`src/rtl/seg_pkg.sv`:
```
// Shared types and helpers for the multiplexed 7-segment scan controller.
// Segment patterns are ordered g..a and are active-low.
package seg_pkg;

    typedef enum logic [1:0] {IDLE, SHOW, BLANK} seg_state_e;

    localparam logic [6:0] SEG_OFF = 7'h7F;

    function automatic int max_int(input int a, input int b);
        return (a > b) ? a : b;
    endfunction

    function automatic logic [6:0] hex_to_seg_n(input logic [3:0] nib);
        logic [6:0] seg;
        case (nib)
            4'h0: seg = 7'h40;
            4'h1: seg = 7'h79;
            4'h2: seg = 7'h24;
            4'h3: seg = 7'h30;
            4'h4: seg = 7'h19;
            4'h5: seg = 7'h12;
            4'h6: seg = 7'h02;
            4'h7: seg = 7'h78;
            4'h8: seg = 7'h00;
            4'h9: seg = 7'h10;
            4'hA: seg = 7'h08;
            4'hB: seg = 7'h03;
            4'hC: seg = 7'h46;
            4'hD: seg = 7'h21;
            4'hE: seg = 7'h06;
            default: seg = 7'h0E;
        endcase
        return seg;
    endfunction

endpackage

```
`src/rtl/seg_scan_ctrl_if.sv`:
```
// Display-data load handshake between the result producer and the scan controller.
interface seg_scan_ctrl_if #(
    parameter int NUM_DIGITS = 4
);
    logic                      load;
    logic                      load_ack;
    logic [4*NUM_DIGITS-1:0]   data_in;
    logic [NUM_DIGITS-1:0]     dp_in;

    modport master (output load, data_in, dp_in, input load_ack);
    modport slave  (input load, data_in, dp_in, output load_ack);
endinterface

```
`src/rtl/slot_timer.sv`:
```
// Loadable down-counter used to time both the lit and the blanking slots.
module slot_timer #(
    parameter int W = 8
) (
    input  logic         clk_in,
    input  logic         rst,
    input  logic         start,
    input  logic         clr,
    input  logic [W-1:0] load_val,
    output logic         tc,
    output logic         tc_next
);
    logic [W-1:0] cnt_q;

    always_ff @(posedge clk_in) begin
        if (rst)
            cnt_q <= '0;
        else if (start)
            cnt_q <= load_val;
        else if (clr)
            cnt_q <= '0;
        else if (cnt_q != '0)
            cnt_q <= cnt_q - 1'b1;
    end

    assign tc = (cnt_q == '0);
    // Lets the owner register a strobe that lines up with the terminal cycle.
    assign tc_next = start ? (load_val == '0) : (cnt_q == W'(1));
endmodule

```
`src/rtl/seg_scan_ctrl.sv`:
```
// Time-multiplexes one segment bus over NUM_DIGITS common-anode digits with
// anti-ghost blanking; new display data is only applied at frame boundaries.
module seg_scan_ctrl
    import seg_pkg::*;
#(
    parameter int NUM_DIGITS   = 4,
    parameter int ON_CYCLES    = 50000,
    parameter int BLANK_CYCLES = 500
) (
    input  logic                  clk_in,
    input  logic                  rst,
    input  logic                  en,
    seg_scan_ctrl_if.slave        bus,
    output logic [NUM_DIGITS-1:0] an_n,
    output logic [6:0]            seg_n,
    output logic                  dp_n,
    output logic                  frame_done
);
    localparam int CNT_W = $clog2(max_int(ON_CYCLES, BLANK_CYCLES) + 1);
    localparam int IDX_W = (NUM_DIGITS > 1) ? $clog2(NUM_DIGITS) : 1;
    localparam logic [CNT_W-1:0] ON_LOAD    = CNT_W'(ON_CYCLES - 1);
    localparam logic [CNT_W-1:0] BLANK_LOAD = CNT_W'((BLANK_CYCLES > 0) ? BLANK_CYCLES - 1 : 0);
    localparam logic [IDX_W-1:0] LAST_IDX   = IDX_W'(NUM_DIGITS - 1);

    seg_state_e              state_q, state_d;
    logic [IDX_W-1:0]        idx_q, idx_d, idx_inc;
    logic [4*NUM_DIGITS-1:0] shadow_data_q, shadow_data_d;
    logic [NUM_DIGITS-1:0]   shadow_dp_q, shadow_dp_d;
    logic                    load_ack_q;
    logic                    capture, wrap, last_slot_d;
    logic                    tmr_start, tmr_clr, tmr_tc, tmr_tc_next;
    logic [CNT_W-1:0]        tmr_load;
    logic [NUM_DIGITS-1:0]   an_n_d;
    logic [6:0]              seg_n_d;
    logic                    dp_n_d, frame_done_d;

    slot_timer #(.W(CNT_W)) u_slot_timer (
        .clk_in   (clk_in),
        .rst      (rst),
        .start    (tmr_start),
        .clr      (tmr_clr),
        .load_val (tmr_load),
        .tc       (tmr_tc),
        .tc_next  (tmr_tc_next)
    );

    assign idx_inc = (idx_q == LAST_IDX) ? '0 : idx_q + 1'b1;
    assign wrap    = (idx_q == LAST_IDX) && tmr_tc;

    always_comb begin
        state_d   = state_q;
        idx_d     = idx_q;
        tmr_start = 1'b0;
        tmr_clr   = 1'b0;
        tmr_load  = ON_LOAD;
        capture   = 1'b0;
        unique case (state_q)
            IDLE: begin
                // Held load would otherwise re-capture while the ack is visible.
                capture = bus.load && !load_ack_q;
                if (en) begin
                    state_d   = SHOW;
                    idx_d     = '0;
                    tmr_start = 1'b1;
                end
            end
            SHOW: begin
                if (!en) begin
                    state_d = IDLE;
                    idx_d   = '0;
                    tmr_clr = 1'b1;
                end else if (tmr_tc) begin
                    tmr_start = 1'b1;
                    if (BLANK_CYCLES == 0) begin
                        idx_d   = idx_inc;
                        capture = wrap && bus.load;
                    end else begin
                        state_d  = BLANK;
                        tmr_load = BLANK_LOAD;
                    end
                end
            end
            BLANK: begin
                if (!en) begin
                    state_d = IDLE;
                    idx_d   = '0;
                    tmr_clr = 1'b1;
                end else if (tmr_tc) begin
                    state_d   = SHOW;
                    idx_d     = idx_inc;
                    tmr_start = 1'b1;
                    capture   = wrap && bus.load;
                end
            end
            default: state_d = IDLE;
        endcase
    end

    // Outputs are derived from next-state values so anode and segments move together.
    always_comb begin
        shadow_data_d = capture ? bus.data_in : shadow_data_q;
        shadow_dp_d   = capture ? bus.dp_in   : shadow_dp_q;
        last_slot_d   = (BLANK_CYCLES == 0) ? (state_d == SHOW) : (state_d == BLANK);
        frame_done_d  = last_slot_d && (idx_d == LAST_IDX) && tmr_tc_next;
        an_n_d        = '1;
        seg_n_d       = SEG_OFF;
        dp_n_d        = 1'b1;
        if (state_d == SHOW) begin
            an_n_d[idx_d] = 1'b0;
            seg_n_d       = hex_to_seg_n(shadow_data_d[4*idx_d +: 4]);
            dp_n_d        = ~shadow_dp_d[idx_d];
        end
    end

    always_ff @(posedge clk_in) begin
        if (rst) begin
            state_q       <= IDLE;
            idx_q         <= '0;
            shadow_data_q <= '0;
            shadow_dp_q   <= '0;
            load_ack_q    <= 1'b0;
            an_n          <= '1;
            seg_n         <= SEG_OFF;
            dp_n          <= 1'b1;
            frame_done    <= 1'b0;
        end else begin
            state_q       <= state_d;
            idx_q         <= idx_d;
            shadow_data_q <= shadow_data_d;
            shadow_dp_q   <= shadow_dp_d;
            load_ack_q    <= capture;
            an_n          <= an_n_d;
            seg_n         <= seg_n_d;
            dp_n          <= dp_n_d;
            frame_done    <= frame_done_d;
        end
    end

    assign bus.load_ack = load_ack_q;
endmodule

```
`src/flat_wrapper.sv`:
```
// flat-port wrapper written by rule: the top's interface ports become plain ports
module seg_scan_ctrl_flat import seg_pkg::*;
#(
    parameter int NUM_DIGITS   = 4,
    parameter int ON_CYCLES    = 50000,
    parameter int BLANK_CYCLES = 500
)
  (clk_in, rst, en, an_n, seg_n, dp_n, frame_done, bus_load, bus_data_in, bus_dp_in, bus_load_ack);
  seg_scan_ctrl_if #(.NUM_DIGITS(NUM_DIGITS)) bus_i ();
  input  logic clk_in;
  input  logic rst;
  input  logic en;
  output logic [NUM_DIGITS-1:0] an_n;
  output logic [6:0] seg_n;
  output logic dp_n;
  output logic frame_done;
  input wire logic [$bits(bus_i.load)-1:0] bus_load;
  input wire logic [$bits(bus_i.data_in)-1:0] bus_data_in;
  input wire logic [$bits(bus_i.dp_in)-1:0] bus_dp_in;
  output wire logic [$bits(bus_i.load_ack)-1:0] bus_load_ack;
  assign bus_i.load = bus_load;
  assign bus_i.data_in = bus_data_in;
  assign bus_i.dp_in = bus_dp_in;
  assign bus_load_ack = bus_i.load_ack;
  seg_scan_ctrl #(.NUM_DIGITS(NUM_DIGITS), .ON_CYCLES(ON_CYCLES), .BLANK_CYCLES(BLANK_CYCLES)) u_core (.clk_in(clk_in), .rst(rst), .en(en), .bus(bus_i), .an_n(an_n), .seg_n(seg_n), .dp_n(dp_n), .frame_done(frame_done));
endmodule
```
`config.mk`:
```
export PLATFORM = ihp-sg13g2
export DESIGN_NAME = seg_scan_ctrl_flat
export DESIGN_NICKNAME = d
export VERILOG_FILES = /design/src/rtl/seg_pkg.sv /design/src/rtl/seg_scan_ctrl_if.sv /design/src/rtl/slot_timer.sv /design/src/rtl/seg_scan_ctrl.sv /design/src/flat_wrapper.sv
export SDC_FILE = /design/constraint.sdc
export NUM_CORES = 1
export LEC_CHECK = 0
export ABC_AREA = 1
export BUFFER_PORTS_ARGS = -buffer_cell sg13g2_buf_2
export CAP_MARGIN = 40
export CORE_UTILIZATION = 53
export DETAILED_ROUTE_END_ITERATION = 8
export PLACE_DENSITY = 0.77
export REMOVE_ABC_BUFFERS = 1
export SLEW_MARGIN = 20
export SYNTH_ARGS = -nofsm -noshare
export SYNTH_HDL_FRONTEND = slang
export SYNTH_SLANG_ARGS = --single-unit
```
`constraint.sdc`:
```
create_clock -name clk_in -period 1.72 [get_ports clk_in]
set_input_delay 0.172 -clock clk_in [delete_from_list [all_inputs] [get_ports clk_in]]
set_output_delay 0.172 -clock clk_in [all_outputs]
set_load 0.02 [all_outputs]
```
==> qor.txt, run 1 <==
CTS Buf Count - 9
hold crit path type - in -> reg
Worst-Margin Slew - 240 ps
WS Path Type - reg -> reg
Pleak - 191 nW
Worst VDD drop - 0.00583 V
final worst slack - -265 ps
final core utilization - 77.8%
Startpoint Class - register
largest net degree at the start of global routing - 9
Crit path required time - 1840 ps
vias in the first global route - 3099
number of max-cap violations - 0
die height - 136 um
P&R area growth vs syn - 41.6%
ant diodes - 0
hpwl dp - 8.25 mm
Hold Fails Final Rpt - 0
clock-pin slew on the worst setup and hold paths - 60 ps
starting density of the core - 54.9%
residual DRC count - 0
GPL Wtd Cong - 0.474
total gr overflow - 0
clock tree buffer depth - 2
Tmin final - 1980 ps
failing checks - setup timing
worst-path fanout max - 5
syn_area_per_cell - 14.0 um^2
clock tree sinks - 54
multi-input logic area - 0.00273 mm^2
Skew-Pair Late Insertion Delay - 240 ps
CTS tree - done
vias per cell - 5.52
via count - 3528
Synth cell types - 28
power per cell area - 383 mW/mm^2
Core Footprint - 0.00991 mm^2
final setup vio count - 16
Synth warnings - 1
gr usage total - 8.59%
max-fanout violation count - 0
DRT iter0 DRCs - 417
fill cell count - 405
fmax - 504 MHz
global-route wire length before repair - 17.9 mm
Reg area - 0.00265 mm^2
Post-Syn Area - 0.00544 mm^2
Critical Path AT - 2110 ps
main flop type after synthesis - dfrbpq_1
max-slew violations - 0
total power - 2.95 mW
Die ar. - 0.0186 mm^2
initial antenna violation count - 0
sequential area share after synthesis - 48.6%
Avg WL per Cell - 20.6 um
Final Cycle Share - 115%
IO buf count - 37
clock tree root driver cell - buf_4
Detailed Routing Iterations Pass 1 - 5
nets - 663
Tapcells - 0
share of cells above drive strength 1 - 23.6%
RSZ-0062 raised after global routing - true
#FFs+latches synth - 54
outcome - finished with violations
Site Rows - 26
Mapped Cells - 388
IO Count - 38
Clock Skews - 13.2 ps
slew margin rel. - 90.4%
die width - 136 um
Post-DRT Antenna Nets - 0
WL final - 13.2 mm
Critical Path Sink Type - register
Max H-tree Level - 3
==> through the flow <==
step	setup slack (ps)	instances	area, um^2	hold WS, ps	TNS, ps
floorplan	-172	433	5730	225	-1050
global placement	-51.6	557	6730	296	-219
detailed placement	-85.7	557	6730	306	-512
CTS	-46.2	602	7240	119	-208
global route	-438	639	7700	123	-5190
finish	-265	639	7700	116	-2740
==> where the power goes <==
group | switching (mW) | internal, mW
clock | 0.270 | 0.197
sequential | 0.0255 | 1.78
combinational | 0.372 | 0.312
total | 0.667 | 2.29
==> synthesized netlist by cell type (3+ instances only) <==
library cell	n	area share [%]
nand2b_1	18	3.0
dfrbpq_1	54	49
a21oi_1	24	4.0
nor2b_1	4	0.67
o21ai_1	17	2.8
nand3_1	28	4.7
buf_4	3	0.80
nand2_1	82	11
nor2_1	66	8.8
nor3_1	10	1.7
nand2_2	13	2.6
nor2_2	9	1.8
inv_2	3	0.40
xnor2_1	3	0.80
inv_1	27	2.7
buf_1	4	0.53
nand4_1	3	0.60
nand3b_1	5	1.2
==> per-layer routing <==
| metal | GRT usage, % | wire length, um | up-vias |
|---|---|---|---|
| Metal3 | 13.1 | 5190 | 246 |
| Metal5 | 0 | 20 | - |
| Metal2 | 22.0 | 6460 | 1542 |
| Metal1 | - | - | 1736 |
| Metal4 | 0.305 | 1510 | 4 |
==> cell usage in the layout (no fill, tap or decap), types with 4 or more instances in the layout <==
cell,n
nand3b_1,5
nand2b_1,18
buf_8,5
buf_2,52
o21ai_1,17
dfrbpq_1,51
nand2_2,35
nor2_2,24
inv_2,7
nor2_1,51
a21oi_1,20
buf_4,12
nand2_1,60
nor3_1,7
a21oi_2,4
buf_1,135
nand3_1,28
tiehi,54
inv_1,24
==> kinds of logic after synthesis <==
group	share of synthesized area (%)
buffers and inverters	4.87
AO/OA/AOI/OAI	7.30
AND/OR/NAND/NOR	37.7
XOR/XNOR	1.33
other	0.133
flip-flops	48.6
==> path summary, 6_finish.rpt <==
path	startpoint	endpoint	slack (ps)	cells past startpoint
max	u_core.u_slot_timer.cnt_q[1]	u_core.seg_n[4]	-260	17
min	rst	u_core.shadow_data_q[12]	120	2
max reg2reg	u_core.u_slot_timer.cnt_q[1]	u_core.seg_n[4]	-260	17
min reg2reg	u_core.shadow_data_q[1]	u_core.shadow_data_q[1]	320	2
==> critical path: stages, from the launching register on <==
cell      delay, ps
dfrbpq_2        210
nor2_2           80
nand2_2         130
nor3_2          160
nand4_1         130
nand2_1          90
nand2_1         110
nand2_2          50
buf_1           150
a21oi_2         130
nand2_1          80
nand2_2          70
nor2_2           90
buf_2           100
nand2_2          60
buf_1            80
nand2_1          40
a21o_1          100
==> sequential cells by signal (all words and copies together), names as in the netlist <==
| signal | flops |
|---|---|
| u_core.idx_q | 2 |
| u_core.u_slot_timer.cnt_q | 16 |
| u_core.state_q | 2 |
| u_core.an_n | 4 |
| u_core.shadow_dp_q | 4 |
| u_core.dp_n | 1 |
| u_core.bus.load_ack | 1 |
| u_core.shadow_data_q | 16 |
| u_core.frame_done | 1 |
| u_core.seg_n | 7 |
==> timing repair <==
item / 4_1_cts / 5_1_grt
hold buffers: 0 / 0
resized for setup: 27 / 47
pin swaps: 14 / 22
setup buffers: 34 / 39
setup endpoints to repair: 7 / 10
==> final cells by class <==
| cell class | count | area share, % |
|---|---|---|
| Timing Repair Buffer | 195 | 20.9 |
| Multi-Input combinational cell | 295 | 35.4 |
| Tie cell | 54 | 5.09 |
| Sequential cell | 54 | 34.4 |
| Clock buffer | 9 | 1.70 |
| Inverter | 30 | 2.36 |
| Clock inverter | 2 | 0.141 |
Note: power is estimated with default switching activity, not from simulation.
==> inputs of run 2 (changes only) <==
--- a/config.mk
+++ b/config.mk
@@ -5,7 +5,6 @@
 export SDC_FILE = /design/constraint.sdc
 export NUM_CORES = 1
 export LEC_CHECK = 0
-export ABC_AREA = 1
 export BUFFER_PORTS_ARGS = -buffer_cell sg13g2_buf_2
 export CAP_MARGIN = 40
 export CORE_UTILIZATION = 53
==> run 2 against run 1 <==
Effect of this change: the run still ends with setup timing unresolved; register-to-register slack gained 80 ps; routed wire length shrank 22%; largest power group unchanged; worst setup slack gained 77 ps; critical endpoint is now u_core.seg_n[3].
==> qor.txt, run 2 <==
Post-Syn Area - 0.00566 mm^2
Mapped Cells - 329
die height - 138 um
Tmin final - 1910 ps
hold crit path type - in -> reg
Critical Path Sink Type - register
R2R depth - 11
Critical Path AT - 2030 ps
Crit path required time - 1840 ps
IO buf count - 37
RSZ-0062 raised after global routing - true
slew margin rel. - 85.7%
final setup vio count - 7
total gr overflow - 0
max-fanout violation count - 0
Hold EP - u_core.shadow_dp_q[1]
fmax - 524 MHz
commonest non-fill, non-tap cell in the layout - buf_1
Top Registers - u_core.shadow_data_q (16), u_core.u_slot_timer.cnt_q (16), u_core.seg_n (7)
final core utilization - 70.9%
Synth cell types - 37
worst reg2reg path startpoint - u_core.u_slot_timer.cnt_q[0]
Reg area - 0.00265 mm^2
synth cell count leaders - 57 x nand2_1, 54 x dfrbpq_1, 33 x a21oi_1, 22 x nor2_1, 18 x o21ai_1
share of cells above drive strength 1 - 18.5%
Final Cycle Share - 111%
IO Count - 38
Die ar. - 0.0191 mm^2
R2R setup slack - -190 ps
sequential area share after synthesis - 46.7%
hold-critical path depth - 3
Max H-tree Level - 3
residual DRC count - 0
Finished Cell Area - 0.00716 mm^2
Hold Fails Final Rpt - 0
Setup WS pre-CTS - -172 ps
Site Rows - 26
clock tree sinks - 54
Avg WL per Cell - 20.4 um
max-slew violations - 0
HP Start - bus_dp_in[1]
multi-input logic area - 0.00273 mm^2
Pleak - 219 nW
total power - 2.70 mW
WL final - 10.3 mm
setup_tns - -1090 ps
number of max-cap violations - 0
Tapcells - 0
Post-DRT Antenna Nets - 0
failing checks - setup timing
die width - 138 um
largest net degree at the start of global routing - 9
global-route wire length before repair - 17.2 mm
gr usage total - 7.75%
DRT iter0 DRCs - 222
Core Footprint - 0.0101 mm^2
P&R area growth vs syn - 26.5%
most common cell in the netlist - nand2_1
Detailed Routing Iterations Pass 1 - 4
vias in the first global route - 2891
nets - 531
Post-Place Cells - 477
fin cells - 507
syn_area_per_cell - 17.2 um^2
starting density of the core - 56.1%
CTS Buf Count - 9
Worst-Margin Slew - 358 ps
Synth warnings - 1
ant diodes - 0
synth top area cells - dfrbpq_1 47%, mux4_1 7.4%, nand2_1 7.3%
CTS tree - done
commonest non-fill, non-tap cells in the layout - 78 x buf_1, 57 x nand2_1, 54 x tiehi, 50 x dfrbpq_1, 47 x buf_2
worst hold margin - 122 ps
vias per cell - 5.59
Worst VDD drop - 0.00345 V
placed cell areas - 0.00676 mm^2
Synth top area share - 46.7%
Clock Skews - 1.61 ps
Skew-Pair Late Insertion Delay - 230 ps
WS Path Type - reg -> reg
R2R Path End - u_core.seg_n[3]
hpwl dp - 7.92 mm
power per cell area - 378 mW/mm^2
outcome - finished with violations
initial antenna violation count - 0
clock tree buffer depth - 2
Startpoint Class - register
GPL Wtd Cong - 0.488
#FFs+latches synth - 54
Synth area leader - dfrbpq_1
clock tree root driver cell - buf_4
clock-pin slew on the worst setup and hold paths - 50 ps
via count - 2833
main flop type after synthesis - dfrbpq_1
final worst slack - -188 ps
fill cell count - 489
worst-path fanout max - 6
[run 2: power breakdown]
part	switching, mW	internal, mW
clock	0.263	0.197
combinational	0.240	0.224
sequential	0.0256	1.75
total	0.529	2.17
[run 2: kinds of logic (layout without fill, tap and decap cells)]
group	after synthesis	after routing	synth area share, %
muxes	16	16	9.14
xor gates and xnor gates	10	10	2.57
AOI/OAI and AO/OA	62	62	10.4
other	1	54	0.128
and+or+nand+nor	156	156	25.4
buffers and inverters	30	155	5.61
DFF	54	54	46.7
[run 2: per-layer routing]
metal   wire length [um]  global-route usage, %  share of wire [%]
Metal5                 0                      0                  0
Metal2              5360                   20.0                 52
Metal3              4470                   11.9                 43
Metal4               512                 0.0974                5.0
[run 2: worst max-delay path, cell delays in order (launching register included)]
cell and delay, ps:
dfrbpq_2 190, nor4_2 200, and3_1 180, nand4_1 170, nand2b_2 130, buf_8 120
mux4_1 230, mux2_2 170, buf_2 100, nor2_2 70, mux4_1 170, or2_1 60
[run 2: worst max-delay path by stage]
stage | from | end | slack [ps] | cells after the start
after floorplan | u_core.u_slot_timer.cnt_q[6] | u_core.seg_n[3] | -590 | 9
after global placement | u_core.u_slot_timer.cnt_q[0] | u_core.seg_n[5] | -120 | 11
after detailed placement | u_core.u_slot_timer.cnt_q[0] | u_core.seg_n[6] | -170 | 12
after CTS | u_core.u_slot_timer.cnt_q[3] | u_core.seg_n[5] | -150 | 11
after global routing | u_core.u_slot_timer.cnt_q[0] | u_core.seg_n[0] | -290 | 12
final | u_core.u_slot_timer.cnt_q[0] | u_core.seg_n[3] | -190 | 11
[run 2: repair_timing]
action / in CTS / in global routing
hold endpoints to repair: 0 / 0
setup buffers: 17 / 8
gates resized for setup: 8 / 22
pin swaps: 11 / 15
setup endpoints to repair: 8 / 24
hold buffers: 0 / 0
cloned: 0 / 0
[run 2: area by class of cell]
cell class / count / area share, %
timing repair buffer: 134 / 16.6
clock inverter: 2 / 0.152
sequential: 54 / 37.0
multi-input combinational: 244 / 38.2
clock buffer: 9 / 1.82
inverter: 10 / 0.785
tie: 54 / 5.47
==> inputs of run 3 (changes only) <==
--- a/config.mk
+++ b/config.mk
@@ -7,9 +7,9 @@
 export LEC_CHECK = 0
 export BUFFER_PORTS_ARGS = -buffer_cell sg13g2_buf_2
 export CAP_MARGIN = 40
-export CORE_UTILIZATION = 53
+export CORE_UTILIZATION = 30
 export DETAILED_ROUTE_END_ITERATION = 8
-export PLACE_DENSITY = 0.77
+export PLACE_DENSITY = 0.47
 export REMOVE_ABC_BUFFERS = 1
 export SLEW_MARGIN = 20
 export SYNTH_ARGS = -nofsm -noshare
==> run 3 against run 2 <==
Effect of this change: the run still ends with setup timing unresolved; via count is 5.2% lower; core utilization is 32 points lower; non-clock buffer count is 6 lower; final cell count is 1.2% lower; sequential power hardly changed; count of clock-buffer cells in the layout stayed put; die area is 55% higher; hold slack worse by 22 ps; highest routed layer unchanged.
==> qor.txt, run 3 (synthesized netlist as in run 2, its figures left out) <==
Die ar. - 0.0297 mm^2
vias in the first global route - 2824
outcome - finished with violations
max-fanout violation count - 0
die height - 172 um
final worst slack - -166 ps
sequential power share - 65.5%
total gr overflow - 0
via count - 2685
slew margin rel. - 86.7%
fill cell count - 1197
Clock Skews - 8.32 ps
GPL Wtd Cong - 0.501
DRT iter0 DRCs - 89
fmax - 530 MHz
hold crit path type - in -> reg
nets - 525
Setup WS pre-CTS - -231 ps
clock share of power - 18.1%
CTS Buf Count - 9
Tmin final - 1890 ps
Top Registers - u_core.shadow_data_q (16), u_core.u_slot_timer.cnt_q (16), u_core.seg_n (7)
WS Path Type - reg -> reg
P&R area growth vs syn - 25.5%
switch share - 20.2%
largest net degree at the start of global routing - 9
Site Rows - 35
WL final - 11.0 mm
Hold Fails Final Rpt - 0
die width - 172 um
NetSw - 0.548 mW
Avg WL per Cell - 21.9 um
IO buf count - 37
residual DRC count - 0
clock tree buffer depth - 2
Startpoint Class - register
Detailed Routing Iterations Pass 1 - 4
commonest non-fill, non-tap cells in the layout - 75 x buf_1, 57 x nand2_1, 54 x tiehi, 52 x dfrbpq_1, 44 x buf_2
crit path from - u_core.u_slot_timer.cnt_q[2]
max-slew violations - 0
Worst-Margin Slew - 332 ps
Skew-Pair Late Insertion Delay - 240 ps
number of max-cap violations - 0
HP Start - rst
global-route wire length before repair - 17.4 mm
worst-path fanout max - 8
vias per cell - 5.36
IO Count - 38
worst reg2reg path startpoint - u_core.u_slot_timer.cnt_q[2]
Tapcells - 0
Comb pwr share - 16.5%
Max H-tree Level - 3
gr usage total - 5.22%
initial antenna violation count - 0
commonest non-fill, non-tap cell in the layout - buf_1
Final Cycle Share - 110%
clock-pin slew on the worst setup and hold paths - 50 ps
Critical Path AT - 2010 ps
clock tree root driver cell - buf_4
setup_tns - -1050 ps
starting density of the core - 31.3%
ant diodes - 0
Post-DRT Antenna Nets - 0
worst hold margin - 99.9 ps
share of cells above drive strength 1 - 17.0%
CTS tree - done
final setup vio count - 8
Int Pwr - 2.16 mW
CTS Hold Bufs - 0
RSZ-0062 raised after global routing - true
clock tree sinks - 54
power per cell area - 382 mW/mm^2
Worst VDD drop - 0.00420 V
hpwl dp - 8.59 mm
Critical Path Sink Type - register
Core Footprint - 0.0181 mm^2
Crit path required time - 1850 ps
Pleak - 708 nW
failing checks - setup timing
[run 3: per-stage QoR]
stage,std cells,util [%],total power [mW],instance area [um^2]
3_5_place_dp,481,37.7,2.23,6820
4_1_cts,496,38.9,2.73,7040
3_3_place_gp,481,37.7,2.22,6820
6_report,501,39.2,2.71,7100
2_1_floorplan,362,-,2.06,5780
5_1_grt,501,39.2,2.83,7100
[run 3: timing repair]
action                                  4_1_cts  5_1_grt
gates resized for setup                       7        5
pin swaps                                     5        5
setup buffers                                 4        5
endpoints found under the setup margin        8       11
hold endpoints to repair                      0        0
[run 3: worst max-delay path, cell delays in order, from the launching register on]
cell,delay [ps]
dfrbpq_2,200
nor4_2,220
nand4_1,170
buf_4,120
buf_1,70
nor4_2,130
a21oi_2,70
buf_8,110
mux4_1,120
mux2_2,150
buf_1,110
mux4_1,220
or2_1,100
[run 3: path summary, 6_finish.rpt]
kind	cells past startpoint	slack, ps	end
worst max-delay path	12	-170	u_core.seg_n[3]
worst min-delay path	2	100	u_core.u_slot_timer.cnt_q[1]
worst max register to register	12	-170	u_core.seg_n[3]
worst min register to register	2	300	u_core.shadow_data_q[7]
[run 3: power groups by stage]
stage | Sequential, mW | Clock [mW] | Combinational (mW)
floorplan | 1.81 | 0 | 0.247
global placement | 1.80 | 0 | 0.423
detailed placement | 1.80 | 0 | 0.427
CTS | 1.77 | 0.510 | 0.442
global route | 1.78 | 0.553 | 0.501
finish | 1.77 | 0.490 | 0.447
[run 3: cell type report]
cell class	count	area [um^2]	area share (%)
clock inverter	2	10.9	0.153
tie	54	392	5.52
inverter	10	54.4	0.766
multi-input combinational	244	2710	38.2
clock buffer	9	131	1.84
timing repair buffer	128	1150	16.2
sequential	54	2650	37.3
[run 3: per-layer routing]
layer,wire length (um),vias to the layer above,share of wire [%],global-route usage [%]
Metal5,0,-,0,0
Metal4,63,0,0.57,0
Metal3,5070,14,46,8.67
Metal2,5830,1183,53,12.6
Metal1,-,1488,-,-
